## config.mk

```make
export PLATFORM = ihp-sg13g2
export DESIGN_NAME = control_divisor_flat
export DESIGN_NICKNAME = d
export VERILOG_FILES = /design/src/rtl/control_divisor_if.sv /design/src/rtl/control_divisor.sv /design/src/flat_wrapper.sv
export SDC_FILE = /design/constraint.sdc
export NUM_CORES = 1
export LEC_CHECK = 0
export ABC_AREA = 1
export BUFFER_PORTS_ARGS = -buffer_cell sg13g2_buf_2
export CAP_MARGIN = 10
export CORE_MARGIN = 20
export CORE_UTILIZATION = 35
export DETAILED_ROUTE_END_ITERATION = 8
export RECOVER_POWER = 50
export SLEW_MARGIN = 20
export SYNTH_ARGS = -nofsm -noshare
export SYNTH_HDL_FRONTEND = slang
export SYNTH_SLANG_ARGS = --single-unit
```

## constraint.sdc

```tcl
create_clock -name clk -period 1.3 [get_ports clk]
set_input_delay 0.26 -clock clk [delete_from_list [all_inputs] [get_ports clk]]
set_output_delay 0.26 -clock clk [all_outputs]
set_load 0.03 [all_outputs]
```

## src/rtl/control_divisor_if.sv

```systemverilog
// Handshake and operand bus between the divider controller, its requester
// and the external 4-bit adder/subtractor.
interface control_divisor_if;
  logic       start;
  logic [3:0] dividend;
  logic [3:0] divisor;
  logic [3:0] op_a;
  logic [3:0] op_b;
  logic       op_cin;
  logic [3:0] sum_s;
  logic       sum_cout;
  logic [3:0] quotient;
  logic [3:0] remainder;
  logic       busy;
  logic       done;
  logic       div_err;

  modport slave (
    input  start, dividend, divisor, sum_s, sum_cout,
    output op_a, op_b, op_cin, quotient, remainder, busy, done, div_err
  );

  modport master (
    output start, dividend, divisor, sum_s, sum_cout,
    input  op_a, op_b, op_cin, quotient, remainder, busy, done, div_err
  );
endinterface

```

## src/rtl/control_divisor.sv

```systemverilog
// Restoring 4-bit unsigned divider controller; the trial subtraction is
// performed by an external adder/subtractor driven through op_a/op_b/op_cin.
module control_divisor (
  input  logic               clk,
  input  logic               rst,
  control_divisor_if.slave   ctl
);

  typedef enum logic [1:0] {IDLE, CALC, DONE} state_t;

  state_t     state_reg, state_next;
  logic [3:0] q_reg, q_next;
  logic [3:0] r_reg, r_next;
  logic [3:0] d_reg, d_next;
  logic [1:0] cnt_reg, cnt_next;
  logic [3:0] quotient_reg, quotient_next;
  logic [3:0] remainder_reg, remainder_next;
  logic       div_err_reg, div_err_next;

  logic [4:0] sh;
  logic       ok;
  logic [3:0] op_a_c, op_b_c;
  logic       op_cin_c;

  always_ff @(posedge clk) begin
    if (rst) begin
      state_reg     <= IDLE;
      q_reg         <= 4'd0;
      r_reg         <= 4'd0;
      d_reg         <= 4'd0;
      cnt_reg       <= 2'd0;
      quotient_reg  <= 4'd0;
      remainder_reg <= 4'd0;
      div_err_reg   <= 1'b0;
    end else begin
      state_reg     <= state_next;
      q_reg         <= q_next;
      r_reg         <= r_next;
      d_reg         <= d_next;
      cnt_reg       <= cnt_next;
      quotient_reg  <= quotient_next;
      remainder_reg <= remainder_next;
      div_err_reg   <= div_err_next;
    end
  end

  always_comb begin
    state_next     = state_reg;
    q_next         = q_reg;
    r_next         = r_reg;
    d_next         = d_reg;
    cnt_next       = cnt_reg;
    quotient_next  = quotient_reg;
    remainder_next = remainder_reg;
    div_err_next   = div_err_reg;
    op_a_c         = 4'd0;
    op_b_c         = 4'd0;
    op_cin_c       = 1'b0;
    // Shifted partial remainder; bit 4 set means it already exceeds any divisor.
    sh             = {r_reg, q_reg[3]};
    ok             = sh[4] | ctl.sum_cout;

    case (state_reg)
      IDLE: begin
        if (ctl.start) begin
          q_next       = ctl.dividend;
          r_next       = 4'd0;
          d_next       = ctl.divisor;
          cnt_next     = 2'd0;
          div_err_next = 1'b0;
          if (ctl.divisor != 4'd0) begin
            state_next = CALC;
          end else begin
            quotient_next  = 4'hF;
            remainder_next = ctl.dividend;
            div_err_next   = 1'b1;
            state_next     = DONE;
          end
        end
      end
      CALC: begin
        op_a_c   = sh[3:0];
        op_b_c   = d_reg;
        op_cin_c = 1'b1;
        r_next   = ok ? ctl.sum_s : sh[3:0];
        q_next   = {q_reg[2:0], ok};
        cnt_next = cnt_reg + 2'd1;
        if (cnt_reg == 2'd3) begin
          quotient_next  = {q_reg[2:0], ok};
          remainder_next = ok ? ctl.sum_s : sh[3:0];
          state_next     = DONE;
        end
      end
      DONE: begin
        state_next = IDLE;
      end
      default: begin
        state_next = IDLE;
      end
    endcase
  end

  assign ctl.op_a      = op_a_c;
  assign ctl.op_b      = op_b_c;
  assign ctl.op_cin    = op_cin_c;
  assign ctl.quotient  = quotient_reg;
  assign ctl.remainder = remainder_reg;
  assign ctl.div_err   = div_err_reg;
  assign ctl.busy      = (state_reg == CALC);
  assign ctl.done      = (state_reg == DONE);

endmodule

```

## src/flat_wrapper.sv

```systemverilog
// flat-port wrapper written by rule: the top's interface ports become plain ports
module control_divisor_flat 
  (clk, rst, ctl_start, ctl_dividend, ctl_divisor, ctl_sum_s, ctl_sum_cout, ctl_op_a, ctl_op_b, ctl_op_cin, ctl_quotient, ctl_remainder, ctl_busy, ctl_done, ctl_div_err);
  control_divisor_if ctl_i ();
  input  logic clk;
  input  logic rst;
  input wire logic [$bits(ctl_i.start)-1:0] ctl_start;
  input wire logic [$bits(ctl_i.dividend)-1:0] ctl_dividend;
  input wire logic [$bits(ctl_i.divisor)-1:0] ctl_divisor;
  input wire logic [$bits(ctl_i.sum_s)-1:0] ctl_sum_s;
  input wire logic [$bits(ctl_i.sum_cout)-1:0] ctl_sum_cout;
  output wire logic [$bits(ctl_i.op_a)-1:0] ctl_op_a;
  output wire logic [$bits(ctl_i.op_b)-1:0] ctl_op_b;
  output wire logic [$bits(ctl_i.op_cin)-1:0] ctl_op_cin;
  output wire logic [$bits(ctl_i.quotient)-1:0] ctl_quotient;
  output wire logic [$bits(ctl_i.remainder)-1:0] ctl_remainder;
  output wire logic [$bits(ctl_i.busy)-1:0] ctl_busy;
  output wire logic [$bits(ctl_i.done)-1:0] ctl_done;
  output wire logic [$bits(ctl_i.div_err)-1:0] ctl_div_err;
  assign ctl_i.start = ctl_start;
  assign ctl_i.dividend = ctl_dividend;
  assign ctl_i.divisor = ctl_divisor;
  assign ctl_i.sum_s = ctl_sum_s;
  assign ctl_i.sum_cout = ctl_sum_cout;
  assign ctl_op_a = ctl_i.op_a;
  assign ctl_op_b = ctl_i.op_b;
  assign ctl_op_cin = ctl_i.op_cin;
  assign ctl_quotient = ctl_i.quotient;
  assign ctl_remainder = ctl_i.remainder;
  assign ctl_busy = ctl_i.busy;
  assign ctl_done = ctl_i.done;
  assign ctl_div_err = ctl_i.div_err;
  control_divisor u_core (.clk(clk), .rst(rst), .ctl(ctl_i));
endmodule
```

Word-level counts from Yosys, hierarchy flattened
Cells that the tools add are included.

word-level totals
  bits in registers = 25
  bits of input ports = 16

operators by class
  multiplexer cells = 23
  reduce and logical (&&, ||, !) cells = 7
  bitwise operators = 1
  equal/unequal tests = 6
  add/subtract/negate cells = 1

operator list
  operator                                                               number
  4-bit 2-to-1 mux                                                       11
  4-bit case mux with 2 select lines                                     4
  2-bit 2-to-1 mux                                                       4
  2-bit case mux with 2 select lines                                     2
  2-bit AND reduction                                                    3
  2-bit equality test, second input constant                             2
  2-bit != test, second input constant                                   2
  4-bit AND reduction                                                    1
  4-bit nonzero test                                                     1
  2-bit by 1-bit adder with 2-bit output, second input constant          1
  2-bit by 1-bit equality test with 1-bit output, second input constant  1
  2-bit zero test                                                        1
  1-bit 2-to-1 mux                                                       2
  2-bit by 1-bit != test with 1-bit output, second input constant        1
  2-bit nonzero test                                                     1
  1-bit OR                                                               1

Logic depth before layout (Yosys ltp)
Gate-level depths: netlist of run 1.

  word-level depth = 4
  mapped depth = 8
  mapped depth without buffers = 8

Worst setup path after synthesis of run 1
No wires, ideal clock.

  path kind = register -> output
  start = reg u_core.state_reg[0]
  end = out ctl_op_cin
  cell stages (with the launch flop) = 5
  data arrival time = 0.746 ns
  buffers on the path = 2
  slack = 0.294 ns
  cells stage by stage = dfrbpq_1 inv_1 nor2_1 buf_1 buf_1

between the ends
  longest elaborated chain between the ends = 2

RTL lines
  item                                            line                   text
  from (decl)                                     control_divisor.sv:11  state_t state_reg, state_next;
  from (signal assigned)                          control_divisor.sv:36  state_reg <= state_next;
  2-bit by 1-bit equality test with 1-bit output  n/a
  net ctl_busy                                    flat_wrapper.sv:17     output wire logic [$bits(ctl_i.busy)-1:0] ctl_busy;
  1-bit 2-to-1 mux                                control_divisor.sv:63  case (state_reg)
  to (decl)                                       flat_wrapper.sv:14     output wire logic [$bits(ctl_i.op_cin)-1:0] ctl_op_cin;

The timed path passes the listed nets, and every way through them passes these cells.

Worst setup path in the final report of run 1
  start = reg u_core.state_reg[0]
  end = out ctl_op_b[2]

between the ends
  longest elaborated chain between the ends = 2

RTL lines
  item                                            line                   text
  2-bit by 1-bit equality test with 1-bit output  control_divisor.sv:63
  4-bit 2-to-1 mux                                control_divisor.sv:63
  to (decl)                                       flat_wrapper.sv:13     output wire logic [$bits(ctl_i.op_b)-1:0] ctl_op_b;

No other way between the ends.

==> results.md, run 1 <==
* Outcome: completed
* CTS tree: built
* Psw at ~390 uW
* GRT Resource Usage Total at 0.0461
* Hold endpoint: u_core.state_reg[0]
* Register area at ~1200 um2
* Die H at between 100 and 150 um
* Post-CTS sizing at 0
* Measured slew at the worst slew-check pin at slightly above 0.2 ns
* Fin. max-slew vios at 0
* Unrepaired setup endpoints after global routing: no
* Yosys warning count at 1
* Worst path required time at about 1.0 ns
* Startpoint Class: flip-flop
* Internal at 1.39 mW
* Logic pwr share at 0.170
* Ratio of cells with drive above 1 in the final layout at 0.145
* Final ANT Viol Nets at 0
* Relative slew slack at 0.920
* Area contributors post-synth: dfrbpq_1 (52%), nor2_1 (10%), nand2_1 (8.7%)
* Worst VDD drop at about 7.3 mV
* Nets at roughly 260
* Post-Syn Area per Cell at 14.2 um2
* DIE AREA at 14800 um2
* Fin worst setup slack at between 0.09 and 0.1 ns
* Wire per inst at about 19 um
* Setup_tns at 0 ns
* Largest net degree at the start of global routing at 9
* Vias in the first global route at between 1000 and 1500
* Worst slack, placed at approximately 0.21 ns
* Hold Crit Class: input pin to flip-flop
* Gr ovfl total at 0
* PwrDens at 597 nW/um2
* # rows at 20
* Skew final at around 0.0015 ns
* TritonCTS Buffers at 5
* Max-fanout violation count at 0
* Well-tap cell count at 0
* Post-synth top flop: dfrbpq_1
* Worst hold stages at 2
* Synth top area share at 0.522
* Hold Vio Cnt, Final at 0
* CTS clk-pin slew, worst paths at 0.05 ns
* Clock Path Buffers at 2
* Endpoints failing setup at 0
* Lkg Pwr at between 200 and 250 nW
* Sink Count at 25
* Finished Layout Cells at approximately 240
* Post-DP Area at 2880 um2
* Max-cap violations at 0
* Multi-input gate area at between 900 and 1000 um2
* Maximum fanout along the worst path at 8
* Gr busiest metal: Metal2
* R2r endpoint: u_core.ctl.remainder[0]
* GPL Wtd Cong at roughly 0.53
* Sequential share of power at 0.655
* CP Capture Type: primary output
* Mapped Area at roughly 2300 um2
* Hold Buf Count CTS at 0
* Root Driver: buf_4
* WL final at around 4600 um
* Maximum clock rate at about 830 MHz
* Via count at ~1200
* Post-CTS Setup Inserts at 0
* Metal3 GRT Util at 0.0822
* Min Tclk post-route at 1.21 ns
* Register-to-Register Path Depth at 7
* GR Util Metal2 at 0.104
* Dpl hpwl at approximately 3800 um
* Port Buf Inserts at 35
* Die width at approximately 120 um
* CTS H-tree depth at 2
* Syn Inst Count at around 170
* Reg2reg start: u_core.state_reg[0]
* FF+latch count, synth at 25
* First-pass GRT wire length at between 7000 and 8000 um
* # diodes at 0
* Yosys cell types at 18
* Initial antenna violation count at 0
* Fin crit share at 0.928
* Core Region at between 6000 and 7000 um2
* Cell taking the most area after synthesis: dfrbpq_1
* Crit Path Class: flip-flop to primary output
* Grt Metal4 use at 0
* Initial DRT Pass Iterations at 4
* Hold Startpoint: rst
* Filler cells at just under 400
* Clock power frac at 0.175
* Seq/Total Area, Yosys at 0.522
* R2r setup slk at roughly 0.23 ns
* Clock latency on the worst-skew pair at approximately 0.19 ns
* CP arrival at around 0.95 ns
* Mean number of vias per cell at 4.77
* Iter 0 DRT Violations at 44
* Io pins at 36
* Hold Slack at about 0.26 ns
* DP Cell Count at approximately 230
* Fin area at a little under 3000 um2
* Layout overhead on the synthesized area at 26.9%
* Sw Ratio at 0.218
* DRC errors left at 0
* Initial Utilization at 0.380
[Yosys cell counts (2+ instances only)]
master and instances:
nand3b_1 2, inv_1 14, a21oi_1 21, nor2b_1 8
dfrbpq_1 25, nand3_1 10, nand2_2 2, nand2_1 28
buf_1 4, o21ai_1 11, nor2_1 33
[metrics by stage]
stage	total power, mW	util
after CTS	1.80	0.482
final	1.78	0.482
after detailed placement	1.49	0.468
after global placement	1.49	0.468
after floorplan	1.38	-
after global routing	1.87	0.482
[worst max-delay path, stage by stage (launching register included)]
cell and delay, ns:
dfrbpq_1 0.23, nand2_2 0.11, buf_4 0.12, buf_1 0.10
nor2_1 0.07, buf_2 0.12
[layer usage]
| layer | wire length, um | up-vias |
|---|---|---|
| Metal1 | - | 675 |
| Metal2 | 2330 | 462 |
| Metal4 | 72 | 0 |
| Metal5 | 0 | - |
| Metal3 | 2190 | 17 |
[final cells by class]
class,count,share of cell area
Sequential cell,25,0.412
Multi-Input combinational cell,118,0.326
Timing Repair Buffer,51,0.143
Tie cell,25,0.0610
Inverter,15,0.0293
Clock buffer,5,0.0244
Clock inverter,3,0.00549
[cell families (layout without fill, tap and decap cells)]
kind of cell | Yosys count | after routing | share of synthesized area
simple gates | 86 | 86 | 0.291
compound gates | 32 | 32 | 0.124
flops | 25 | 25 | 0.522
buf+inv | 21 | 74 | 0.0596
other cells | 1 | 25 | 0.00310
[how the worst max path moves through the flow]
| stage | from | end | slack, ns | cells past startpoint |
|---|---|---|---|---|
| 3_3_place_gp | ctl_start | u_core.ctl.remainder[3] | 0.22 | 8 |
| 2_1_floorplan | u_core.state_reg[0] | ctl_op_cin | 0.29 | 4 |
| 5_1_grt | u_core.state_reg[0] | ctl_op_b[2] | 0.0006 | 5 |
| 6_report | u_core.state_reg[0] | ctl_op_b[2] | 0.09 | 5 |
| 3_5_place_dp | ctl_start | u_core.ctl.remainder[0] | 0.21 | 8 |
| 4_1_cts | u_core.state_reg[0] | ctl_op_b[2] | 0.04 | 5 |
[cells in the final DEF, fill, tap and decap left out]
cell / synthesis / final
o21ai_1: 11 / 11
buf_4: 1 / 6
a21oi_1: 21 / 21
inv_1: 14 / 17
dfrbpq_1: 25 / 25
nand3_1: 10 / 10
nor2_1: 33 / 34
nand2_2: 2 / 2
nand3b_1: 2 / 2
buf_2: 1 / 26
inv_4: 1 / 1
nand2_1: 28 / 28
buf_1: 4 / 24
nor3_1: 1 / 1
and2_1: 1 / 1
nor2b_1: 8 / 8
tiehi: 1 / 25
[power by group through the flow]
stage	registers [mW]	logic (mW)	clock network [mW]
floorplan	1.20	0.174	0
global placement	1.18	0.309	0
detailed placement	1.18	0.310	0
CTS	1.17	0.312	0.328
global route	1.17	0.342	0.357
finish	1.16	0.303	0.310
(Power assumes the default switching activity.)
==> inputs of run 2 (changes only) <==
- CORE_UTILIZATION: 35 -> 53
- MAX_ROUTING_LAYER: default -> Metal4
- PLACE_DENSITY: default -> 0.81
==> run 2 against run 1 <==
- clock skew increased by 0.0091 ns
- clock power decreased by 19%
- flip-flop and latch count unchanged
- highest routed layer unchanged
==> results.md, run 2 (synthesis results as in run 1) <==
* Post-layout util at 0.726
* Gr ovfl total at 0
* Fin. max-slew vios at 0
* Io pins at 36
* Root Driver: buf_2
* Dpl hpwl at roughly 3700 um
* Vias in the first global route at 1266
* Via count at 1250
* Mean number of vias per cell at 5.27
* Maximum clock rate at roughly 830 MHz
* Peak per-stage delay on the critical path at about 0.25 ns
* First-pass GRT wire length at 7320 um
* Lkg Pwr at 81.0 nW
* Hold Crit Class: input pin to flip-flop
* Sw Ratio at 0.231
* Clock latency on the worst-skew pair at 0.20 ns
* CTS tree: built
* Max-fanout violation count at 0
* DIE AREA at 11300 um2
* PwrDens at slightly below 600 nW/um2
* DRC errors left at 0
* Filler cells at around 200
* Crit-path cells: inv_1 -> nor2_2 -> buf_1 -> buf_2
* GRT Resource Usage Total at 0.0836
* Endpoints failing setup at 0
* Commonest non-fill, non-tap cell in the layout: nor2_1
* Iter 0 DRT Violations at 75
* Largest net degree at the start of global routing at 9
* Clock power frac at 0.147
* Crit Path Class: flip-flop to primary output
* Skew final at approximately 0.011 ns
* Max-cap violations at 0
* Sink Count at 25
* Maximum fanout along the worst path at 7
* CTS clk-pin slew, worst paths at 0.08 ns
* Nets at roughly 250
* Psw at 395 uW
* Internal at between 1 and 1.5 mW
* TritonCTS Buffers at 5
* Ratio of cells with drive above 1 in the final layout at 0.148
* GPL Wtd Cong at approximately 0.64
* CP arrival at approximately 0.95 ns
* Outcome: completed
* WL final at roughly 4500 um
* Final ANT Viol Nets at 0
* Relative slew slack at 0.913
* Initial Utilization at 0.585
* Die width at ~110 um
* Measured slew at the worst slew-check pin at approximately 0.22 ns
* Initial antenna violation count at 0
* Worst path required time at around 1.0 ns
* Initial DRT Pass Iterations at 4
* Most frequent cells in the layout: nor2_1 (33), buf_2 (31), nand2_1 (28)
* Wire per inst at 19.2 um
* CP Capture Type: primary output
* Fin area at 2910 um2
* Unrepaired setup endpoints after global routing: no
* Hold Vio Cnt, Final at 0
* CP max-delay cell: dfrbpq_1
* # diodes at 0
* Layout overhead on the synthesized area at 24.1%
* # rows at 16
* Sequential share of power at 0.678
* Post-DP Area at between 2000 and 3000 um2
* Clock Path Buffers at 2
* Port Buf Inserts at 35
* Fin crit share at 0.931
* Min Tclk post-route at between 1 and 1.5 ns
* Startpoint Class: flip-flop
* Core Region at between 4000 and 5000 um2
* Logic pwr share at 0.176
* Die H at 107 um
* Well-tap cell count at 0
* Setup_tns at 0 ns
* Worst VDD drop at about 6 mV
* CTS H-tree depth at 2
## run 2: worst paths after layout
kind	slack (ns)	start	to	cells past startpoint
max	0.09	u_core.state_reg[0]	ctl_op_cin	4
min	0.24	ctl_dividend[0]	u_core.q_reg[0]	3
max reg2reg	0.19	u_core.state_reg[1]	u_core.ctl.remainder[3]	8
min reg2reg	0.30	u_core.ctl.quotient[3]	u_core.ctl.quotient[3]	2
## run 2: repair_timing
action / CTS / global route
setup buffers: 0 / 0
endpoints found under the setup margin: 0 / 7
gates resized for setup: 0 / 2
hold buffers: 0 / 0
## run 2: layer usage
layer   track usage  vias to the layer above  wire (um)
Metal4            0                        0        158
Metal2        0.148                      551       2280
Metal5            -                        -          0
Metal3       0.0980                       38       2100
Metal1            -                      661          -
## run 2: layout make-up
class / count / area [um2] / share of cell area
timing repair buffer: 46 / 381 / 0.131
inverter: 15 / 87.1 / 0.0299
sequential: 25 / 1220 / 0.421
clock inverter: 3 / 16.3 / 0.00561
tie: 25 / 181 / 0.0624
multi-input combinational: 118 / 973 / 0.334
clock buffer: 5 / 45.4 / 0.0156
## run 2: power by group through the flow
stage / Clock (mW) / Sequential [mW] / Combinational [mW]
2_1_floorplan: 0 / 1.20 / 0.174
3_3_place_gp: 0 / 1.18 / 0.297
3_5_place_dp: 0 / 1.18 / 0.305
4_1_cts: 0.257 / 1.16 / 0.306
5_1_grt: 0.287 / 1.16 / 0.333
6_report: 0.250 / 1.16 / 0.299
## run 2: worst max-delay path: cells and delay by family (launching register included)
kind / cells / cell delay, ns
AND/OR/NAND/NOR: 1 / 0.11
buffers and inverters: 3 / 0.38
flip-flops: 1 / 0.25
## run 2: per-stage QoR
stage	cells	setup WS (ns)	power (mW)	hold WS, ns
after CTS	237	0.000480	1.72	0.225
final	237	0.0903	1.71	0.241
after floorplan	189	0.294	1.38	0.264
after global placement	229	0.247	1.47	0.276
after detailed placement	229	0.205	1.48	0.279
after global routing	237	0.0173	1.78	0.208
==> inputs of run 3 (changes only) <==
- CELL_PAD_IN_SITES_DETAIL_PLACEMENT: default -> 1
- CELL_PAD_IN_SITES_GLOBAL_PLACEMENT: default -> 2
- CORE_UTILIZATION: 53 -> 32
- CTS_BUF_LIST: default -> sg13g2_buf_4 sg13g2_buf_8 sg13g2_buf_16
- PLACE_DENSITY: 0.81 -> default
- PLACE_DENSITY_LB_ADDON: default -> 0.1
==> run 3 against run 2 <==
- wire length is 9.7% higher
- power increased by 4.5%
- combinational power barely moved
- largest cell class unchanged
- largest power group unchanged
==> results.md, run 3 (synthesis results as in run 1) <==
* Outcome: completed
* First-pass GRT wire length at about 8000 um
* Nets at between 200 and 300
* Most frequent cells in the layout: nor2_1 (34), nand2_1 (28), buf_2 (26)
* Unrepaired setup endpoints after global routing: no
* Via count at between 1000 and 1500
* Max-cap violations at 0
* Well-tap cell count at 0
* Wire per inst at between 20 and 25 um
* Sink Count at 25
* Io pins at 36
* Hold Slack at roughly 0.26 ns
* Filler cells at about 510
* Setup_tns at 0 ns
* Total Power at ~1.8 mW
* Vias in the first global route at ~1300
* CTS clk-pin slew, worst paths at roughly 0.050 ns
* Initial antenna violation count at 0
* Routed Metal4 length at 78 um
* WL final at between 4000 and 5000 um
* GPL Wtd Cong at about 0.64
* Crit-path cells: nand2_2 -> buf_1 -> nor2_1 -> buf_2
* Layout overhead on the synthesized area at 25.7%
* Max-fanout violation count at 0
* # diodes at 0
* Die width at between 100 and 150 um
* GRT Resource Usage Total at 0.0639
* Port Buf Inserts at 35
* Clock latency on the worst-skew pair at about 0.19 ns
* CP Capture Type: primary output
* Hold Crit Class: input pin to flip-flop
* Fin crit share at 0.892
* Min Tclk post-route at between 1 and 1.5 ns
* Max Used Layer: Metal4
* Relative slew slack at 0.923
* Crit Path Class: flip-flop to primary output
* Lkg Pwr at between 200 and 250 nW
* Mean number of vias per cell at between 4 and 5
* Post-CTS sizing at 0
* DR WL Metal3 at 2300 um
* Initial DRT Pass Iterations at 4
* Maximum fanout along the worst path at 7
* Wl on Metal2 at 2600 um
* Initial Utilization at 0.348
* CTS tree: built
* DP Cell Count at 231
* DIE AREA at roughly 16000 um2
* Skew final at roughly 0.0028 ns
* Post-CTS Setup Inserts at 0
* Gr ovfl total at 0
* Final ANT Viol Nets at 0
* CP max-delay cell: dfrbpq_1
* Endpoints failing setup at 0
* Die H at 126 um
* CTS H-tree depth at 2
* Hold Vio Cnt, Final at 0
* Clock Path Buffers at 2
* Worst path required time at between 1 and 1.5 ns
* CP arrival at 0.90 ns
* Measured slew at the worst slew-check pin at slightly below 0.2 ns
* Finished Layout Cells at ~240
* Register-to-Register Path Depth at 7
* Commonest non-fill, non-tap cell in the layout: nor2_1
* Dpl hpwl at ~4200 um
* Fin. max-slew vios at 0
* Worst hold stages at 2
* Worst VDD drop at approximately 4 mV
* Maximum clock rate at about 860 MHz
* TritonCTS Buffers at 5
* Iter 0 DRT Violations at 24
* # rows at 21
* PwrDens at 605 nW/um2
* Hold Buf Count CTS at 0
* Root Driver: buf_4
* DRC errors left at 0
* Startpoint Class: flip-flop
* Largest net degree at the start of global routing at 9
* Core Region at about 6700 um2
* Peak per-stage delay on the critical path at approximately 0.23 ns
* Ratio of cells with drive above 1 in the final layout at 0.142
-- run 3: worst paths after layout --
| check | startpoint | slack (ns) | endpoint |
|---|---|---|---|
| setup / recovery | u_core.state_reg[0] | 0.14 | ctl_op_b[2] |
| hold / removal | rst | 0.26 | u_core.r_reg[3] |
| setup reg to reg | u_core.state_reg[0] | 0.23 | u_core.ctl.remainder[3] |
| hold reg to reg | u_core.ctl.quotient[0] | 0.29 | u_core.ctl.quotient[0] |
-- run 3: metrics by stage --
stage | utilization | setup slack, ns | cell area [um2]
2_1_floorplan | - | 0.294 | 2520
3_3_place_gp | 0.427 | 0.191 | 2880
3_5_place_dp | 0.427 | 0.157 | 2880
4_1_cts | 0.440 | 0.102 | 2970
5_1_grt | 0.437 | 0.00515 | 2950
6_report | 0.437 | 0.141 | 2950
-- run 3: power breakdown --
group / total (mW) / internal (mW) / switching [mW]
Sequential: 1.16 / 1.14 / 0.0278
Clock: 0.317 / 0.149 / 0.168
Combinational: 0.301 / 0.0990 / 0.202
Total: 1.78 / 1.38 / 0.398
-- run 3: area by class of cell --
type	instances	area (um2)	area share
clock buffer	5	72.6	0.0246
inverter	15	87.1	0.0296
tie	25	181	0.0616
sequential	25	1220	0.416
multi-input combinational	118	969	0.329
clock inverter	3	16.3	0.00554
timing repair buffer	48	396	0.134
-- run 3: layer usage --
layer	up-vias	GRT usage
Metal2	514	0.113
Metal4	0	0
Metal3	10	0.0755
Metal1	664	-
Metal5	-	-
-- run 3: worst max-delay path, delay by kind of cell (launching register included) --
family / cells / cell delay [ns]
buffers and inverters: 2 / 0.28
flip-flops: 1 / 0.23
AND/OR/NAND/NOR: 2 / 0.19
